### config.mk
export PLATFORM = asap7
export DESIGN_NAME = io_test_sequencer
export DESIGN_NICKNAME = d
export VERILOG_FILES = /design/src/rtl/io_test_pkg.sv /design/src/rtl/io_port_bank.sv /design/src/rtl/io_test_sequencer.sv
export SDC_FILE = /design/constraint.sdc
export NUM_CORES = 1
export LEC_CHECK = 0
export ABC_AREA = 0
export BUFFER_PORTS_ARGS = -buffer_cell BUFx2_ASAP7_75t_R
export CAP_MARGIN = 20
export CORE_ASPECT_RATIO = 0.8
export CORE_MARGIN = 1
export CORE_UTILIZATION = 55
export CORNER = BC
export CTS_CLUSTER_DIAMETER = 50
export DETAILED_ROUTE_END_ITERATION = 7
export GPL_TIMING_DRIVEN = 0
export PLACE_DENSITY_LB_ADDON = 0.12
export SLEW_MARGIN = 15
export SYNTH_ARGS = -nofsm -noshare
export SYNTH_HDL_FRONTEND = slang
export SYNTH_HIERARCHICAL = 1
export SYNTH_MINIMUM_KEEP_SIZE = 0
export SYNTH_SLANG_ARGS = --single-unit
### constraint.sdc
# times in ps, capacitances in fF
create_clock -name clock_50M -period 300 [get_ports clock_50M]
set_input_delay 75 -clock clock_50M [delete_from_list [all_inputs] [get_ports clock_50M]]
set_output_delay 75 -clock clock_50M [all_outputs]
set_load 1 [all_outputs]
### src/rtl/io_test_pkg.sv
// Shared state encoding and width helper for the I/O test sequencer.
package io_test_pkg;

  typedef enum logic [2:0] {
    IDLE  = 3'd0,
    RESET = 3'd1,
    RUN   = 3'd2,
    PASS  = 3'd3,
    FAIL  = 3'd4
  } state_e;

  // Bits needed to index/count n distinct values, never less than one.
  function automatic int width_for(input int n);
    return (n <= 2) ? 1 : $clog2(n);
  endfunction

endpackage

### src/rtl/io_port_bank.sv
// Register file holding the CPU input-port values and the expected output values.
module io_port_bank #(
  parameter int N_IN   = 2,
  parameter int N_OUT  = 3,
  parameter int DATA_W = 32,
  parameter int OUT_W  = 5,
  parameter int ADDR_W = 3
) (
  input  logic                    clk_i,
  input  logic                    rst_ni,
  input  logic                    we_i,
  input  logic [ADDR_W-1:0]       addr_i,
  input  logic [DATA_W-1:0]       wdata_i,
  output logic [N_IN*DATA_W-1:0]  in_port_o,
  output logic [N_OUT*OUT_W-1:0]  exp_o
);

  genvar gi;

  for (gi = 0; gi < N_IN; gi++) begin : g_in
    logic [DATA_W-1:0] val_q;
    always_ff @(posedge clk_i or negedge rst_ni) begin
      if (!rst_ni) begin
        val_q <= '0;
      end else if (we_i && (addr_i == ADDR_W'(gi))) begin
        val_q <= wdata_i;
      end
    end
    assign in_port_o[gi*DATA_W +: DATA_W] = val_q;
  end

  // Expected values sit above the input ports; addresses past the end never decode.
  for (gi = 0; gi < N_OUT; gi++) begin : g_exp
    logic [OUT_W-1:0] val_q;
    always_ff @(posedge clk_i or negedge rst_ni) begin
      if (!rst_ni) begin
        val_q <= '0;
      end else if (we_i && (addr_i == ADDR_W'(N_IN + gi))) begin
        val_q <= wdata_i[OUT_W-1:0];
      end
    end
    assign exp_o[gi*OUT_W +: OUT_W] = val_q;
  end

endmodule

### src/rtl/io_test_sequencer.sv
// Self-test harness: derives the CPU clock, stretches CPU reset, drives input
// ports and waits for the output ports to settle on their expected values.
module io_test_sequencer
  import io_test_pkg::*;
#(
  parameter int  N_IN       = 2,
  parameter int  N_OUT      = 3,
  parameter int  DATA_W     = 32,
  parameter int  OUT_W      = 5,
  parameter int  RST_CYCLES = 5,
  parameter int  TIMEOUT    = 62500,
  parameter int  MATCH_HOLD = 4,
  localparam int ADDR_W     = width_for(N_IN + N_OUT),
  localparam int CNT_W      = width_for(TIMEOUT + 1)
) (
  input  logic                    clock_50M,
  input  logic                    resetn,
  input  logic                    cfg_we,
  input  logic [ADDR_W-1:0]       cfg_addr,
  input  logic [DATA_W-1:0]       cfg_wdata,
  input  logic                    start,
  input  logic [N_OUT*OUT_W-1:0]  out_port_i,
  output logic                    cpu_clk,
  output logic                    cpu_resetn,
  output logic [N_IN*DATA_W-1:0]  in_port_o,
  output logic                    busy,
  output logic                    done,
  output logic                    pass,
  output logic [CNT_W-1:0]        cycles
);

  localparam int RST_W   = width_for(RST_CYCLES);
  localparam int MATCH_W = width_for(MATCH_HOLD + 1);

  state_e                 state_q, state_d;
  logic [RST_W-1:0]       rst_cnt_q, rst_cnt_d;
  logic [CNT_W-1:0]       cycles_q, cycles_d;
  logic [MATCH_W-1:0]     match_cnt_q, match_cnt_d;
  logic                   cpu_clk_q;
  logic [N_OUT*OUT_W-1:0] sample_q;
  logic [N_OUT*OUT_W-1:0] exp_flat;
  logic [N_OUT-1:0]       ch_eq;
  logic                   all_match;

  io_port_bank #(
    .N_IN   (N_IN),
    .N_OUT  (N_OUT),
    .DATA_W (DATA_W),
    .OUT_W  (OUT_W),
    .ADDR_W (ADDR_W)
  ) u_bank (
    .clk_i     (clock_50M),
    .rst_ni    (resetn),
    .we_i      (cfg_we && !busy),
    .addr_i    (cfg_addr),
    .wdata_i   (cfg_wdata),
    .in_port_o (in_port_o),
    .exp_o     (exp_flat)
  );

  genvar gi;
  for (gi = 0; gi < N_OUT; gi++) begin : g_cmp
    assign ch_eq[gi] = (sample_q[gi*OUT_W +: OUT_W] == exp_flat[gi*OUT_W +: OUT_W]);
  end
  assign all_match = &ch_eq;

  always_ff @(posedge clock_50M or negedge resetn) begin
    if (!resetn) begin
      state_q     <= IDLE;
      rst_cnt_q   <= '0;
      cycles_q    <= '0;
      match_cnt_q <= '0;
      cpu_clk_q   <= 1'b1;
      sample_q    <= '0;
    end else begin
      state_q     <= state_d;
      rst_cnt_q   <= rst_cnt_d;
      cycles_q    <= cycles_d;
      match_cnt_q <= match_cnt_d;
      cpu_clk_q   <= ~cpu_clk_q;
      sample_q    <= out_port_i;
    end
  end

  always_comb begin
    state_d     = state_q;
    rst_cnt_d   = rst_cnt_q;
    cycles_d    = cycles_q;
    match_cnt_d = match_cnt_q;
    case (state_q)
      IDLE, PASS, FAIL: begin
        if (start) begin
          state_d   = RESET;
          rst_cnt_d = RST_W'(RST_CYCLES - 1);
        end
      end
      RESET: begin
        if (rst_cnt_q == '0) begin
          state_d     = RUN;
          cycles_d    = '0;
          match_cnt_d = '0;
        end else begin
          rst_cnt_d = rst_cnt_q - 1'b1;
        end
      end
      RUN: begin
        cycles_d = (cycles_q < CNT_W'(TIMEOUT)) ? cycles_q + 1'b1 : cycles_q;
        if (all_match) begin
          match_cnt_d = (match_cnt_q < MATCH_W'(MATCH_HOLD)) ? match_cnt_q + 1'b1 : match_cnt_q;
        end else begin
          match_cnt_d = '0;
        end
        // A match completing on the timeout cycle still counts as a pass.
        if (match_cnt_d == MATCH_W'(MATCH_HOLD)) begin
          state_d = PASS;
        end else if (cycles_d == CNT_W'(TIMEOUT)) begin
          state_d = FAIL;
        end
      end
      default: state_d = IDLE;
    endcase
  end

  assign busy       = (state_q == RESET) || (state_q == RUN);
  assign done       = (state_q == PASS) || (state_q == FAIL);
  assign pass       = (state_q == PASS);
  assign cpu_resetn = (state_q == RUN) || done;
  assign cpu_clk    = cpu_clk_q;
  assign cycles     = cycles_q;

endmodule

==> flow_summary.json <==
{
  "status": "finished, final reports clean",
  "ys_types": 44,
  "finalHoldViolCount": 0,
  "ys_ff_latch": 120,
  "drt-initial-drc-count": 223,
  "min_period_ps": 293,
  "grtUsageTotal": 0.115,
  "cts_max_level": 4,
  "holdCritPathClass": "in2reg",
  "slew_violations": 0,
  "internal-power_mw": 1.86,
  "drc": 0,
  "synth.top_cell.area_share": 0.491,
  "grt_pass1_wl_um": 3270,
  "peakVddDrop_v": 0.00874,
  "routed_wl_um": 2100,
  "clkPwrFrac": 0.245,
  "power.leakage_nw": 58.7,
  "drt-pass1-iter-count": 4,
  "drive_gt1_frac": 0.371,
  "cts_sinks": 120,
  "final_cell_mix": "162 x BUFx2, 120 x DFFASRHQNx1, 120 x TIEHIx1, 108 x INVx1, 60 x AO21x2",
  "fmax_ghz": 3.41,
  "post-dp-hpwl_um": 1600,
  "fillCellCount": 862,
  "whs_path_depth": 1,
  "worstPathCellList": "BUFx6f > OR5x1 > BUFx6f > OR5x1 > OAI21x1 > AND4x1 > AND5x2 > AND4x1 > OA222x2",
  "synthFlopType": "DFFASRHQNx1",
  "root_buffer": "BUFx4",
  "nNetsFinal": 970,
  "dieArea_um2": 225,
  "syn_inst": 632,
  "setup_tns_ps": 0,
  "relSlewSlack": 0.680,
  "cts_tree": "built",
  "crit_path_top_delay_cell": "DFFASRHQNx1",
  "power_frac_comb": 0.431,
  "place_inst": 973,
  "worst_setup_path_start_kind": "register",
  "max_slew.worst_pin.slew_ps": 102,
  "reg2reg_depth": 9,
  "core-area_um2": 164,
  "syn_to_final_growth_pct": 26.1,
  "mostFrequentLayoutCell": "BUFx2",
  "crit_type": "reg2reg",
  "seqPwrFrac": 0.324,
  "wl_per_cell_um": 2.07,
  "pin_count": 139,
  "crit_fanout": 8,
  "synth_area_um2": 92.7,
  "cpPeakStageDelay_ps": 42,
  "avgSynthCellArea_um2": 0.147,
  "switching_share": 0.339,
  "antenna_cells": 0,
  "p_per_area_nw_per_um2": 24100,
  "critPathCaptureType": "register",
  "viasPerCell": 7.27,
  "grt_max_degree": 54,
  "numPortBuffers": 137,
  "row_count": 42,
  "critPathRequiredTime_ps": 345,
  "fp.dieH_um": 13.6,
  "finClkSkew_ps": 3.75,
  "period_share": 0.976,
  "p_sw_uw": 954,
  "start_util": 0.565,
  "place_congestion": 0.585,
  "cts_buffers": 17,
  "via_count": 7366,
  "ys_async_sr_fraction": 1.00,
  "setup_viol": 0,
  "dieWidth_um": 16.5,
  "clk_latency_ps": 61,
  "yosys-top-cells-area": "DFFASRHQNx1 49%, AO21x2 6.6%, AND5x1 5.8%",
  "first_global_vias": 6502,
  "finalNonFillerCells": 1013,
  "ant_nets": 0,
  "yosysTopAreaCell": "DFFASRHQNx1",
  "worstPathArrival_ps": 338,
  "cap_violations": 0,
  "rsz0062_at_grt": "true",
  "grt-ovfl-total": 0,
  "cts.path.max_buffers": 2,
  "path_clk_slew_ps": 11,
  "seq_area_frac_synth": 0.491,
  "yosys_warnings": 33
}
[repair_timing]
action | in CTS | in global routing
hold buffers | 0 | 0
resized for setup | 1 | 2
setup buffers | 0 | 9
setup endpoints to repair | 1 | 3
pin swaps | 0 | 7
[kinds of logic after synthesis]
group,after synthesis,share of synthesized area
buffers and inverters,161,0.104
AND/OR/NAND/NOR,182,0.205
flip-flops,120,0.491
XOR/XNOR,21,0.0363
other,2,0.000944
AO/OA/AOI/OAI,146,0.163
[power groups by stage]
stage          registers (mW)  logic (mW)  clock network, mW
2_1_floorplan           0.913       0.873                  0
3_3_place_gp            0.922        1.19                  0
3_5_place_dp            0.923        1.21                  0
4_1_cts                 0.912        1.21              0.694
5_1_grt                 0.919        1.27              0.715
6_report                0.912        1.21              0.691
[synth_stat cells, types with 6 or more instances]
master	n
BUFx6f	12
DFFASRHQNx1	120
AO21x1	48
AND3x1	13
AOI21x1	6
AND2x2	9
BUFx3	8
INVx1	108
AO21x2	60
XOR2x2	16
BUFx2	28
OA21x2	6
NOR2x1	11
OAI21x1	9
AND5x1	46
AND4x1	44
NAND2x1	12
OR4x1	14
OR3x1	12
[layout make-up]
class	count	area, um^2	area share
clock inverters	9	0.758	0.00649
repair buffers	148	11.4	0.0978
flip-flops and latches	120	45.5	0.389
inverters	112	5.03	0.0430
plain buffers	48	4.55	0.0389
tie cells	120	5.25	0.0449
multi-input cells	349	37.5	0.321
clock buffers	23	4.43	0.0379
well taps	84	2.45	0.0210
[worst paths after layout]
kind,to,slack [ps],start
min in group asynchronous,u_bank/g_in[0].val_q[15],20,resetn
max in group asynchronous,match_cnt_q[0],167,resetn
worst max-delay path,state_q[0],7,cycles[4]
worst min-delay path,sample_q[5],12,out_port_i[5]
worst max register to register,state_q[0],7,cycles[4]
worst min register to register,cpu_clk,30,cpu_clk
[critical path: cells and delay by family (launching register included)]
kind,cells,cell delay [ps]
and+or+nand+nor,5,156
DFF,1,42
AOI/OAI and AO/OA,2,40
buffers and inverters,2,35
[through the flow]
| stage | power [mW] | cell area [um^2] | utilization | setup slack (ps) | hold WS (ps) |
|---|---|---|---|---|---|
| 5_1_grt | 2.90 | 117 | 0.712 | 0.0000555 | 8.33 |
| 3_3_place_gp | 2.11 | 110 | 0.672 | 4.10 | 30.0 |
| 3_5_place_dp | 2.13 | 111 | 0.676 | 3.40 | 30.2 |
| 6_report | 2.82 | 117 | 0.712 | 7.06 | 12.4 |
| 4_1_cts | 2.81 | 116 | 0.707 | 0.509 | 10.7 |
| 2_1_floorplan | 1.79 | 97.9 | - | 20.3 | 28.7 |
[routing by layer]
layer / global-route usage / routed length [um] / part of all wire / up-vias
M2: 0.292 / 760 / 0.36 / 3911
M7: 0 / 0 / 0 / -
M5: 0.0389 / 89 / 0.042 / 0
M1: - / - / - / 2673
M6: 0 / 0 / 0 / 0
M4: 0.0387 / 313 / 0.15 / 98
M3: 0.203 / 935 / 0.45 / 684
[registers in the layout, indices dropped and copies added (netlist names)]
| register | flops |
|---|---|
| rst_cnt_q | 3 |
| u_bank/g_exp.val_q | 15 |
| sample_q | 15 |
| u_bank/g_in.val_q | 64 |
| match_cnt_q | 3 |
| state_q | 3 |
| cycles | 16 |
| cpu_clk | 1 |
No activity file was read; power rests on OpenSTA's default activity.
